==> config.mk <==
export PLATFORM = asap7
export DESIGN_NAME = wb
export DESIGN_NICKNAME = d
export VERILOG_FILES = /design/src/rtl/rv32_pkg.sv /design/src/rtl/wb_result_mux.sv /design/src/rtl/wb.sv
export SDC_FILE = /design/constraint.sdc
export NUM_CORES = 1
export LEC_CHECK = 0
export ABC_AREA = 1
export BUFFER_PORTS_ARGS = -buffer_cell BUFx2_ASAP7_75t_R
export CAP_MARGIN = 5
export CORE_UTILIZATION = 40
export CORNER = TC
export CTS_CLUSTER_DIAMETER = 25
export DETAILED_ROUTE_END_ITERATION = 12
export PLACE_DENSITY = 0.66
export SLEW_MARGIN = 10
export SYNTH_ARGS = -nofsm -noshare
export SYNTH_HDL_FRONTEND = slang
export SYNTH_HIERARCHICAL = 1
export SYNTH_MINIMUM_KEEP_SIZE = 0
export SYNTH_SLANG_ARGS = --single-unit
==> constraint.sdc <==
# times in ps, capacitances in fF
create_clock -name clk -period 462 [get_ports clk]
set_clock_uncertainty 20 [all_clocks]
set_input_delay 92.4 -clock clk [delete_from_list [all_inputs] [get_ports clk]]
set_output_delay 92.4 -clock clk [all_outputs]
set_load 1 [all_outputs]
==> src/rtl/rv32_pkg.sv <==
// Shared RV32I pipeline definitions: datapath width and the write-back
// result-select encodings used by the decode and write-back stages.
package rv32_pkg;

  localparam int XLEN = 32;

  localparam logic [1:0] RES_ALU = 2'b00;
  localparam logic [1:0] RES_MEM = 2'b01;
  localparam logic [1:0] RES_PC4 = 2'b10;

endpackage : rv32_pkg

==> src/rtl/wb_result_mux.sv <==
// Write-back result select: ALU result, load data or link address.
// Purely combinational; the reserved encoding yields zero.
module wb_result_mux
  import rv32_pkg::*;
#(
  parameter int W = XLEN
) (
  input  logic [1:0]   result_src,
  input  logic [W-1:0] alu_result,
  input  logic [W-1:0] mem_data,
  input  logic [W-1:0] pc_plus4,
  output logic [W-1:0] rd_data
);

  always_comb begin
    // NOTE: assign a default before the case so that no path leaves rd_data
    // unassigned, which would infer a latch.
    rd_data = '0;
    case (result_src)
      RES_ALU: rd_data = alu_result;
      RES_MEM: rd_data = mem_data;
      RES_PC4: rd_data = pc_plus4;
      default: rd_data = '0;
    endcase
  end

endmodule : wb_result_mux

==> src/rtl/wb.sv <==
// RV32I write-back stage: result select, register-file write port,
// one-entry bypass copy of the last committed write, retired-instruction counter.
module wb
  import rv32_pkg::*;
#(
  parameter int XLEN_P = XLEN,
  parameter int CNT_W  = 64
) (
  input  logic              clk,
  input  logic              rst,
  input  logic              valid,
  input  logic              reg_write,
  input  logic [4:0]        rd_addr,
  input  logic [1:0]        result_src,
  input  logic [XLEN_P-1:0] alu_result,
  input  logic [XLEN_P-1:0] mem_data,
  input  logic [XLEN_P-1:0] pc_plus4,
  output logic [XLEN_P-1:0] rd_data,
  output logic              rf_we,
  output logic [4:0]        rf_waddr,
  output logic [XLEN_P-1:0] rf_wdata,
  output logic              fwd_valid,
  output logic [4:0]        fwd_addr,
  output logic [XLEN_P-1:0] fwd_data,
  output logic [CNT_W-1:0]  instret
);

  localparam logic [CNT_W-1:0] CNT_ONE = {{(CNT_W-1){1'b0}}, 1'b1};

  logic              fwd_valid_q, fwd_valid_d;
  logic [4:0]        fwd_addr_q,  fwd_addr_d;
  logic [XLEN_P-1:0] fwd_data_q,  fwd_data_d;
  logic [CNT_W-1:0]  instret_q,   instret_d;

  wb_result_mux #(
    .W (XLEN_P)
  ) u_result_mux (
    .result_src (result_src),
    .alu_result (alu_result),
    .mem_data   (mem_data),
    .pc_plus4   (pc_plus4),
    .rd_data    (rd_data)
  );

  // x0 is hardwired to zero, so writes to it never reach the register file.
  assign rf_we    = valid & reg_write & (rd_addr != 5'd0);
  assign rf_waddr = rd_addr;
  assign rf_wdata = rd_data;

  always_comb begin
    fwd_valid_d = rf_we;
    fwd_addr_d  = fwd_addr_q;
    fwd_data_d  = fwd_data_q;
    instret_d   = instret_q;
    if (rf_we) begin
      fwd_addr_d = rd_addr;
      fwd_data_d = rd_data;
    end
    if (valid) begin
      instret_d = instret_q + CNT_ONE;
    end
  end

  // NOTE: sequential state is updated with non-blocking assignments only, so
  // every register samples its next-state value from before the edge.
  always_ff @(posedge clk) begin
    if (rst) begin
      fwd_valid_q <= 1'b0;
      fwd_addr_q  <= '0;
      fwd_data_q  <= '0;
      instret_q   <= '0;
    end else begin
      fwd_valid_q <= fwd_valid_d;
      fwd_addr_q  <= fwd_addr_d;
      fwd_data_q  <= fwd_data_d;
      instret_q   <= instret_d;
    end
  end

  assign fwd_valid = fwd_valid_q;
  assign fwd_addr  = fwd_addr_q;
  assign fwd_data  = fwd_data_q;
  assign instret   = instret_q;

endmodule : wb

## After elaboration in Yosys (flattened, before gate mapping)

Cells that the tools add are included.

- Input bits: 107
- Output and inout bits: 172
- Latch bits: 0
- Memory bits (read-only): 0
- RAM bits: 0
- Word-level logic and storage cells: 12
- Flip-flop bits (word level): 102
- Memories: 0

- Bitwise logic cells: 2
- Reduce and logical (&&, ||, !) cells: 2
- Shifts and indexed selects: 0
- Divide/modulo/power cells: 0
- Order comparisons: 0
- Multiply operators: 0
- Equality and inequality tests: 2
- Multiplexer cells: 1
- Add/sub/neg operators: 1

Operators by type and width:

| cell | number |
|---|---|
| case mux 32 bit (3 select lines) | 1 |
| adder 64 x 1 -> 64 bit, second input constant | 1 |
| nonzero test 5 bit | 1 |
| AND 1 bit | 2 |
| == test 2 x 1 -> 1 bit, second input constant | 1 |
| == test 2 bit, second input constant | 1 |
| zero test 2 bit | 1 |

## Logic depth before layout (Yosys ltp)

Gate-level depths: netlist of the first run.

- Depth in word-level cells: 2
- Mapped depth: 10
- Mapped depth without buffers: 9

## Hierarchy

Netlist of the first run, hierarchy kept.

By module, submodules not included:

| module | sequential area each (sq um) | cells an instance | area each (sq um) | times used |
|---|---|---|---|---|
| wb | 29.743 | 847 | 96.184 | 1 |
| wb_result_mux | 0.000 | 148 | 26.229 | 1 |

## Least setup slack after synthesis of the first run

Ideal clock, no wire load.

- Path type: input to output
- Start point: input port result_src[0]
- End point: output port rf_wdata[10]
- Stages on the path: 5
- Buffers on the path: 3
- Arrival time: 222.5 ps
- Setup slack: 127.1 ps
- Data required time: 349.6 ps
- Path through: BUFx6f BUFx2 NAND3x1 NAND3x2 BUFx2

- Word-level cells in the longest chain between the ends: 2
- Elaborated cells between the ends (all ways): 4
- Those cells by class: eq/ne (2); mux (1); reduce/logical (1)

Ends and longest elaborated chain:

| element | line | RTL |
|---|---|---|
| from (decl) | wb.sv:14 | `input logic [1:0] result_src,` |
| == test 2 bit, or another cell as far along | wb_result_mux.sv:19 | `case (result_src)` |
| case mux 32 bit (3 select lines) * | wb_result_mux.sv:19 |  |
| to (decl) | wb.sv:21 | `output logic [XLEN_P-1:0] rf_wdata,` |

Every way passes the cells marked *; elsewhere a longest branch is shown, timed or not.

## Worst setup path in the final report of the first run

- Start point: input port result_src[1]
- End point: output port rf_wdata[25]

Same word-level chain as after synthesis.

==> reports/results.txt, run 1 <==
synthesized net count -> 1102
register area share after synthesis -> 0.243
Max VDD drop -> 0.00151 V
Worst-Margin Slew -> 131 ps
Core ar. -> 301 um2
DR vias/cell -> 6.61
RSZ-0062 raised after global routing -> false
synthesized area -> 122 um2
Register-to-Register Path Depth -> 8
synth warn -> 33
Clock Latency Late Sink -> 69 ps
H-tree depth -> 3
status -> finished, final reports clean
gpl congestion -> 0.598
Hold WC Path Type -> in2reg
fin util -> 0.470
Final nets -> 1312
Startpoint Class -> input pin
DR iter-0 viols -> 109
Placed Area -> 140 um2
largest net degree at the start of global routing -> 39
relative slew slack -> 0.592
I/O pin count -> 279
combinational group share of total power -> 0.239
Psw -> 0.166 mW
synthesized flop and latch total -> 102
DR vias -> 8832
Reg power frac -> 0.473
ys async rst share -> 0
Initial Util -> 0.406
routed len/inst -> 2.29 um
fill count -> 1627
CP Capture Point -> rf_wdata[25]
Net Sw Frac -> 0.290
Placed Cells -> 1322
CTS sink count -> 102
Num CTS Buffers -> 9
final wirelength -> 3.05 mm
hold_buf cts -> 0
Pins Over Slew Limit -> 0
area delta synth->final -> 15.7%
R2R Path Start -> instret[11]
Synth Flop Type -> DFFHQNx1
flop2flop setup slack -> 150 ps
Final Cell Area -> 142 um2
r2r endpoint -> instret[62]
Hold Slack -> 44.1 ps
Antenna diodes -> 0
Tot GR Track Use -> 0.0972
Final min period -> 394 ps
DR WL M4 -> 367 um
worst endpoint data arrival time -> 281 ps
ratio of final minimum period to clock period -> 0.852
Pint -> 0.405 mW
Synth cell types -> 29
# DRC -> 0
Crit. Startpoint -> result_src[1]
1st-pass router iterations -> 4
Leakage -> 114 nW
grt total ovfl -> 0
clock buffer depth -> 2
final hold viol count -> 0
crit end category -> output port
global-route wire length before repair -> 4.62 mm
WS Path Type -> in2out
f_max -> 2540 MHz
Synth Area per Inst -> 0.123 um2
Antenna Nets Post-Route -> 0
Syn Inst Count -> 995
clock slew at reported path FFs -> 27 ps
final setup fails -> 0
DP HPWL -> 2.51 mm
CP required -> 350 ps
# resized after CTS -> 0
cell row count -> 64
# port buffers -> 278
clock power share -> 0.288
Max-cap violations -> 0
Setup Buffers After CTS -> 0
Root Driver -> BUFx4
Finished Layout Cells -> 1336
hold path cells -> 3
power density over cell area -> 4030 nW/um2
CTS tree -> done
layout cell share with drive strength beyond 1 -> 0.425
Die Y -> 19.5 um
post-route setup TNS -> 0 ps
routed wl M3 -> 1.42 mm
worst-path fanout max -> 32
vias in the first global route -> 8669
M2 wire length -> 1.13 mm
Die W -> 19.5 um
Die ar. -> 380 um2
==> cell type report <==
| cell class | count | area (um2) | area share |
|---|---|---|---|
| clock buffers | 13 | 1.79 | 0.0127 |
| clock inverters | 1 | 0.102 | 0.000720 |
| inverters | 132 | 5.95 | 0.0420 |
| multi-input cells | 669 | 78.5 | 0.554 |
| flip-flops and latches | 102 | 29.7 | 0.210 |
| well taps | 128 | 3.73 | 0.0263 |
| repair buffers | 291 | 21.8 | 0.154 |
==> through the flow <==
stage                     setup WS (ps)  power (mW)
after floorplan                     127       0.375
after global placement             74.9       0.418
after detailed placement           74.0       0.418
after CTS                          73.7       0.575
after global routing               62.7       0.587
final                              68.4       0.571
==> kinds of logic (layout without fill, tap and decap cells) <==
kind of cell / after synthesis / in the layout / share of synthesized area
buffers and inverters: 224 / 437 / 0.116
AND/OR/NAND/NOR: 509 / 509 / 0.500
flip-flops: 102 / 102 / 0.243
AO/OA/AOI/OAI: 160 / 160 / 0.141
==> per-layer routing <==
metal / vias up / GRT usage / share of wire
M1: 3483 / - / -
M2: 4689 / 0.203 / 0.37
M4: 154 / 0.0571 / 0.12
M3: 506 / 0.187 / 0.47
M7: - / 0 / 0
M6: 0 / 0 / 0
M5: 0 / 0.0304 / 0.043
==> critical path, cell delays in order <==
cell	delay, ps
BUFx2	26
NOR2x2	14
BUFx6f	55
NAND2x2	23
NAND3x2	27
BUFx2	24
==> flip-flops by register name (all words and copies together) (netlist names) <==
register	cells
fwd_valid	1
instret	64
fwd_data	32
fwd_addr	5
==> synthesized netlist by cell type (5+ instances only) <==
master / n / area share
NOR3x1: 14 / 0.018
BUFx2: 64 / 0.038
INVx2: 5 / 0.0024
NAND2x2: 42 / 0.050
OA21x2: 80 / 0.067
NAND3x2: 30 / 0.071
AO21x1: 13 / 0.0093
BUFx6f: 9 / 0.011
OAI21x1: 34 / 0.032
NAND2x1: 122 / 0.087
DFFHQNx1: 102 / 0.24
NAND3x1: 78 / 0.10
INVx1: 125 / 0.045
BUFx3: 14 / 0.010
NOR2x1: 144 / 0.10
AOI21x1: 26 / 0.025
OR3x1: 5 / 0.0036
AND3x1: 23 / 0.016
NOR2x2: 23 / 0.027
AND2x2: 21 / 0.015
==> power groups by stage <==
| stage | clock, mW | combinational, mW | sequential, mW |
|---|---|---|---|
| finish | 0.165 | 0.136 | 0.270 |
| floorplan | 0 | 0.0940 | 0.281 |
| CTS | 0.167 | 0.137 | 0.270 |
| global route | 0.174 | 0.142 | 0.270 |
| detailed placement | 0 | 0.137 | 0.282 |
| global placement | 0 | 0.137 | 0.282 |
==> how the worst min path moves through the flow <==
stage	from	end	slack, ps
4_1_cts	rd_addr[3]	fwd_addr[3]	40
5_1_grt	rd_addr[0]	fwd_addr[0]	37
6_report	rd_addr[3]	fwd_addr[3]	44
3_5_place_dp	instret[16]	instret[16]	45
2_1_floorplan	instret[16]	instret[16]	40
3_3_place_gp	instret[16]	instret[16]	44
==> cell usage in the layout (no fill, tap or decap), drive strengths merged, types with 23 or more instances in the layout <==
master	Yosys	routed
DFFHQN	102	102
NAND2	164	164
NOR2	167	167
AOI21	26	26
INV	132	133
BUF	92	304
NAND3	108	108
OA21	80	80
OAI21	34	34
AND3	23	23
Note: power is estimated with default switching activity, not from simulation.
==> run 2: changes to the inputs <==
- CELL_PAD_IN_SITES_DETAIL_PLACEMENT: default -> 0
- CELL_PAD_IN_SITES_GLOBAL_PLACEMENT: default -> 1
- GPL_TIMING_DRIVEN: default -> 0
- PLACE_DENSITY: 0.66 -> 0.82
==> run 2 against run 1 <==
Cell count is 5.7% higher. Critical path depth unchanged. Critical path type unchanged. Via count up 2.3%. Clock-buffer cell count fell by 3.
==> reports/results.txt, run 2 (synthesized netlist as in run 1, its figures left out) <==
flop2flop setup slack -> 154 ps (+3 ps)
worst endpoint data arrival time -> 287 ps (+6 ps)
routed len/inst -> 2.26 um (-1.2%)
hold_buf cts -> 0 (unchanged)
min-delay src -> rd_addr[0]
DP Worst Slack -> 63.6 ps (-10.4 ps)
Power, Total -> 0.569 mW (-0.40%)
final setup fails -> 0 (unchanged)
Antenna Nets Post-Route -> 0 (unchanged)
clock buffer depth -> 2 (unchanged)
clock slew at reported path FFs -> 32 ps (+5 ps)
grt total ovfl -> 0 (unchanged)
CTS tree -> done
Root Driver -> BUFx4
Setup Buffers After CTS -> 0 (unchanged)
Final min period -> 399 ps (+5.52 ps)
Die Y -> 19.5 um (unchanged)
Register-to-Register Path Depth -> 8 (unchanged)
R2R Path Start -> instret[12]
global-route wire length before repair -> 4.79 mm (+3.7%)
M3 Usage GRT -> 0.202 (+0.0149)
Max VDD drop -> 0.00202 V (+34%)
Core ar. -> 301 um2 (unchanged)
max reg flops -> 64 (unchanged)
CTS sink count -> 102 (unchanged)
GRT M2 Usage -> 0.209 (+0.00560)
most common cell after layout, fill and taps aside -> BUFx2
Worst-Margin Slew -> 75.0 ps (-55.6 ps)
H-tree depth -> 3 (unchanged)
layout cell share with drive strength beyond 1 -> 0.459 (+0.0332)
crit end category -> output port
CP required -> 350 ps (about the same)
Leakage -> 123 nW (+8.1%)
r2r endpoint -> instret[57]
# port buffers -> 274 (-1.4%)
Die ar. -> 380 um2 (unchanged)
DR iter-0 viols -> 143 (+31%)
post-route setup TNS -> 0 ps (unchanged)
fin util -> 0.491 (+0.0209)
grt M4 use -> 0.0576 (+0.000511)
Finished Layout Cells -> 1412 (+5.7%)
commonest non-fill, non-tap cells in the layout -> 338 x BUFx2, 144 x NOR2x1, 125 x INVx1
f_max -> 2510 MHz (-1.4%)
ratio of final minimum period to clock period -> 0.864 (+0.0119)
Startpoint Class -> input pin
Tot GR Track Use -> 0.101 (+0.00409)
final hold viol count -> 0 (unchanged)
vias in the first global route -> 8931 (+3.0%)
area delta synth->final -> 20.9%
Num CTS Buffers -> 9 (unchanged)
DR vias -> 9036 (+2.3%)
cell row count -> 64 (unchanged)
Final nets -> 1387 (+5.7%)
I/O pin count -> 279 (unchanged)
largest net degree at the start of global routing -> 18 (-54%)
hold path cells -> 3 (unchanged)
status -> finished, final reports clean
Hold WC Path Type -> in2reg
final wirelength -> 3.19 mm (+4.4%)
relative slew slack -> 0.766 (+0.174)
global route hottest layer -> M2
Die W -> 19.5 um (unchanged)
DR vias/cell -> 6.40 (-3.2%)
Hold Path End -> fwd_addr[0]
Crit. Startpoint -> rd_addr[2]
DP HPWL -> 2.74 mm (+9.1%)
# DRC -> 0 (unchanged)
Pins Over Slew Limit -> 0 (unchanged)
Max-cap violations -> 0 (unchanged)
Placed Cells -> 1397 (+5.7%)
1st-pass router iterations -> 4 (unchanged)
Initial Util -> 0.406 (unchanged)
# resized after CTS -> 0 (unchanged)
final worst slack -> 62.9 ps (-5.52 ps)
Antenna diodes -> 0 (unchanged)
RSZ-0062 raised after global routing -> false
WS Path Type -> in2out
power density over cell area -> 3850 nW/um2 (-4.6%)
worst-path fanout max -> 10 (-69%)
Clock Latency Late Sink -> 70 ps (+2 ps)
gpl congestion -> 0.594 (-0.62%)
run 2: worst max-delay path, cell delays in order:
cell	delay [ps]
BUFx2	20
OR4x1	44
OAI21x1	19
INVx1	34
BUFx2	44
BUFx2	29
run 2: area by class of cell:
| class | count | area, um2 |
|---|---|---|
| fillers | 1661 | 153 |
| multi-input cells | 669 | 78.5 |
| flip-flops and latches | 102 | 29.7 |
| repair buffers | 274 | 20.0 |
| plain buffers | 92 | 8.22 |
| inverters | 132 | 5.92 |
| well taps | 128 | 3.73 |
| clock buffers | 10 | 1.12 |
| clock inverters | 5 | 0.714 |
run 2: how the worst max path moves through the flow:
| stage | slack [ps] | end | cells past startpoint |
|---|---|---|---|
| after floorplan | 127 | rf_wdata[10] | 5 |
| after global placement | 60 | rf_we | 6 |
| after detailed placement | 64 | rf_we | 6 |
| after CTS | 62 | rf_we | 6 |
| after global routing | 54 | rf_we | 6 |
| final | 63 | rf_we | 6 |
run 2: metrics by stage:
step / hold WS [ps] / instance area (um2)
finish: 39.2 / 148
global route: 35.1 / 148
CTS: 37.2 / 148
detailed placement: 45.1 / 146
global placement: 44.6 / 146
floorplan: 40.4 / 122
run 2: power by group:
| part | switching (mW) | internal [mW] |
|---|---|---|
| Clock | 0.0972 | 0.0514 |
| Combinational | 0.0781 | 0.0720 |
| Sequential | 0.00247 | 0.268 |
| Total | 0.178 | 0.391 |
run 2: layer usage:
layer,wire length [um],vias up
M4,381,143
M2,1180,4763
M7,0,-
M5,123,0
M1,-,3634
M3,1510,496
M6,0,0
==> run 3: changes to the inputs <==
- ABC_AREA: 1 -> 0
- PLACE_DENSITY: 0.82 -> 0.87
==> run 3 against run 2 <==
Routed wire length is 15% lower. Total power decreased by 0.52%. Clock power grew 22%. Die area shrank 21%.
==> reports/results.txt, run 3 <==
most common cell after layout, fill and taps aside -> BUFx2
Hold Slack -> 36.1 ps (-3.10 ps)
Register-to-Register Path Depth -> 7 (-1)
slowest stage delay, CP -> 50 ps (+6 ps)
status -> finished, final reports clean
Antenna diodes -> 0 (unchanged)
synthesized flop and latch total -> 102 (unchanged)
Setup Buffers After CTS -> 0 (unchanged)
global route hottest layer -> M2
flop2flop setup slack -> 101 ps (-52 ps)
Initial Util -> 0.406 (about the same)
CP required -> 350 ps (about the same)
gpl congestion -> 0.633 (+6.5%)
Worst-Margin Slew -> 65.0 ps (-9.97 ps)
final wirelength -> 2.72 mm (-15%)
hold_buf cts -> 0 (unchanged)
synthesized net count -> 897 (-19%)
crit end category -> output port
relative slew slack -> 0.797 (+0.0312)
worst endpoint data arrival time -> 333 ps (+46 ps)
worst-path fanout max -> 10 (unchanged)
cell row count -> 56 (-13%)
H-tree depth -> 3 (unchanged)
register area share after synthesis -> 0.318 (+0.0750)
post-synthesis simple-gate area fraction -> 0.332 (-0.168)
largest net degree at the start of global routing -> 18 (unchanged)
synthesized area -> 93.5 um2 (-24%)
final hold viol count -> 0 (unchanged)
global-route wire length before repair -> 4.10 mm (-15%)
synth warn -> 33 (unchanged)
Die W -> 17.3 um (-11%)
hold path cells -> 3 (unchanged)
ys async rst share -> 0 (unchanged)
clock buffer depth -> 2 (unchanged)
Crit-path slowest cell -> OR5x1
Startpoint Class -> input pin
GRT M2 Usage -> 0.233 (+0.0242)
I/O pin count -> 279 (unchanged)
grt M4 use -> 0.0603 (+0.00270)
vias in the first global route -> 7797 (-13%)
commonest non-fill, non-tap cells in the layout -> 345 x BUFx2, 108 x INVx1, 102 x DFFHQNx1
Hold Path End -> instret[55]
# DRC -> 0 (unchanged)
post-synthesis compound-gate area fraction -> 0.183 (+0.0421)
Hold WC Path Type -> in2reg
crit path cell chain -> BUFx2 -> OR5x1 -> NAND3x1 -> BUFx2 -> INVx1 -> BUFx2 -> BUFx2
DR iter-0 viols -> 143 (unchanged)
Tot GR Track Use -> 0.107 (+0.00564)
synth cell count leaders -> 108 x INVx1, 102 x DFFHQNx1, 69 x OR3x1
CTS tree -> done
area delta synth->final -> 27.7%
delay-heaviest family, CP -> buffers and inverters
clock slew at reported path FFs -> 33 ps (about the same)
Die Y -> 17.3 um (-11%)
most numerous cell on the critical path -> BUFx2
Die ar. -> 299 um2 (-21%)
Num CTS Buffers -> 9 (unchanged)
Syn Inst Count -> 790 (-21%)
r2r endpoint -> instret[47]
fill count -> 1302 (-22%)
final setup fails -> 0 (unchanged)
most frequent cell after synthesis -> INVx1
f_max -> 2240 MHz (-10%)
Antenna Nets Post-Route -> 0 (unchanged)
Clock Latency Late Sink -> 69 ps (-2 ps)
WS Path Type -> in2out
ratio of final minimum period to clock period -> 0.964 (+0.100)
area of the multi-input gates -> 52.1 um2 (-34%)
DP HPWL -> 2.24 mm (-18%)
Max VDD drop -> 0.00236 V (+17%)
DR vias -> 8340 (-7.7%)
main combinational cell family by area after synthesis -> simple AND/OR/NAND/NOR gates
1st-pass router iterations -> 4 (unchanged)
post-route setup TNS -> 0 ps (unchanged)
Leakage -> 114 nW (-7.5%)
# resized after CTS -> 0 (unchanged)
power density over cell area -> 4740 nW/um2 (+23%)
grt total ovfl -> 0 (unchanged)
Buf/Inv on CP -> 5 (+1)
DR vias/cell -> 6.98 (+9.1%)
Final min period -> 446 ps (+46.4 ps)
Core ar. -> 230 um2 (-24%)
Synth Area per Inst -> 0.118 um2 (-3.8%)
routed len/inst -> 2.27 um (+0.70%)
Root Driver -> BUFx4
# port buffers -> 277 (+1.1%)
XOR/XNOR Fraction of Synth Area -> 0.0413 (+0.0413)
max reg flops -> 64 (unchanged)
RSZ-0062 raised after global routing -> false
Synth area leaders -> DFFHQNx1 32%, OR3x1 6.5%, AND2x2 5.3%
Max-cap violations -> 0 (unchanged)
Pins Over Slew Limit -> 0 (unchanged)
post-synthesis adder-cell area fraction -> 0 (unchanged)
Synth Flop Type -> DFFHQNx1
FF+latch area -> 29.7 um2 (unchanged)
Synth cell types -> 34 (+17%)
CTS sink count -> 102 (unchanged)
Synth top area share -> 0.318 (+0.0750)
Final nets -> 1185 (-15%)
area leader, netlist -> DFFHQNx1
min-delay src -> rst
M3 Usage GRT -> 0.206 (+0.00422)
layout cell share with drive strength beyond 1 -> 0.549 (+0.0907)
R2R Path Start -> instret[35]
## run 3: changes by cell type after synthesis, moves of 24 or more
| cell | delta |
|---|---|
| OA21x2 | -76 |
| OR4x1 | +44 |
| AND2x2 | +36 |
| AO22x2 | +31 |
| NAND3x2 | -30 |
| NAND3x1 | -76 |
| NAND2x1 | -118 |
| OR3x1 | +64 |
| AO21x1 | +24 |
| OR2x2 | +56 |
| NOR2x1 | -132 |
| OR5x1 | +28 |
| OA211x2 | +31 |
| NAND2x2 | -42 |
## run 3: metrics by stage
stage	setup WS [ps]	instance area (um2)	instances	utilization	power, mW
2_1_floorplan	90.2	93.5	790	-	0.347
3_3_place_gp	18.4	117	1179	0.508	0.396
3_5_place_dp	14.6	117	1179	0.508	0.397
4_1_cts	15.1	119	1195	0.519	0.568
5_1_grt	4.49	119	1195	0.519	0.581
6_report	16.5	119	1195	0.519	0.566
## run 3: worst reg2reg max path, stage by stage, from the launching register on
cell      delay [ps]
DFFHQNx1          79
OR3x1             39
BUFx2             33
OR5x1             69
OR3x1             39
BUFx3             28
OAI21x1           17
AND3x1            25
## run 3: logic make-up after synthesis
kind of cell              count (synthesis)
DFF                                     102
buffers and inverters                   195
and+or+nand+nor                         324
xor gates and xnor gates                 24
AOI/OAI and AO/OA                       145
## run 3: cell type report
cell class                 count  share of cell area
multi-input combinational    493               0.436
timing repair buffer         277               0.169
sequential                   102               0.249
inverter                     110              0.0406
buffer                        85              0.0573
tap                          112              0.0273
clock inverter                 4             0.00488
clock buffer                  12              0.0156
## run 3: worst max-delay path by stage
| stage | start | endpoint | slack, ps | cells after the start |
|---|---|---|---|---|
| final | rd_addr[2] | rf_we | 16 | 7 |
| after global routing | rd_addr[3] | rf_we | 4 | 7 |
| after CTS | rd_addr[3] | rf_we | 15 | 7 |
| after detailed placement | rd_addr[3] | rf_we | 15 | 7 |
| after global placement | rd_addr[3] | rf_we | 18 | 7 |
| after floorplan | rd_addr[3] | rf_we | 90 | 5 |
## run 3: routing by layer
metal / routed length [um] / vias up
M1: - / 3276
M2: 1000 / 4314
M3: 1240 / 615
M4: 379 / 135
M5: 96 / 0
M6: 0 / 0
M7: 0 / -
## run 3: report_power, final
group | switching [mW] | total, mW | internal (mW)
registers | 0.00252 | 0.270 | 0.268
logic | 0.0482 | 0.114 | 0.0660
clock network | 0.0961 | 0.182 | 0.0854
total | 0.147 | 0.566 | 0.419
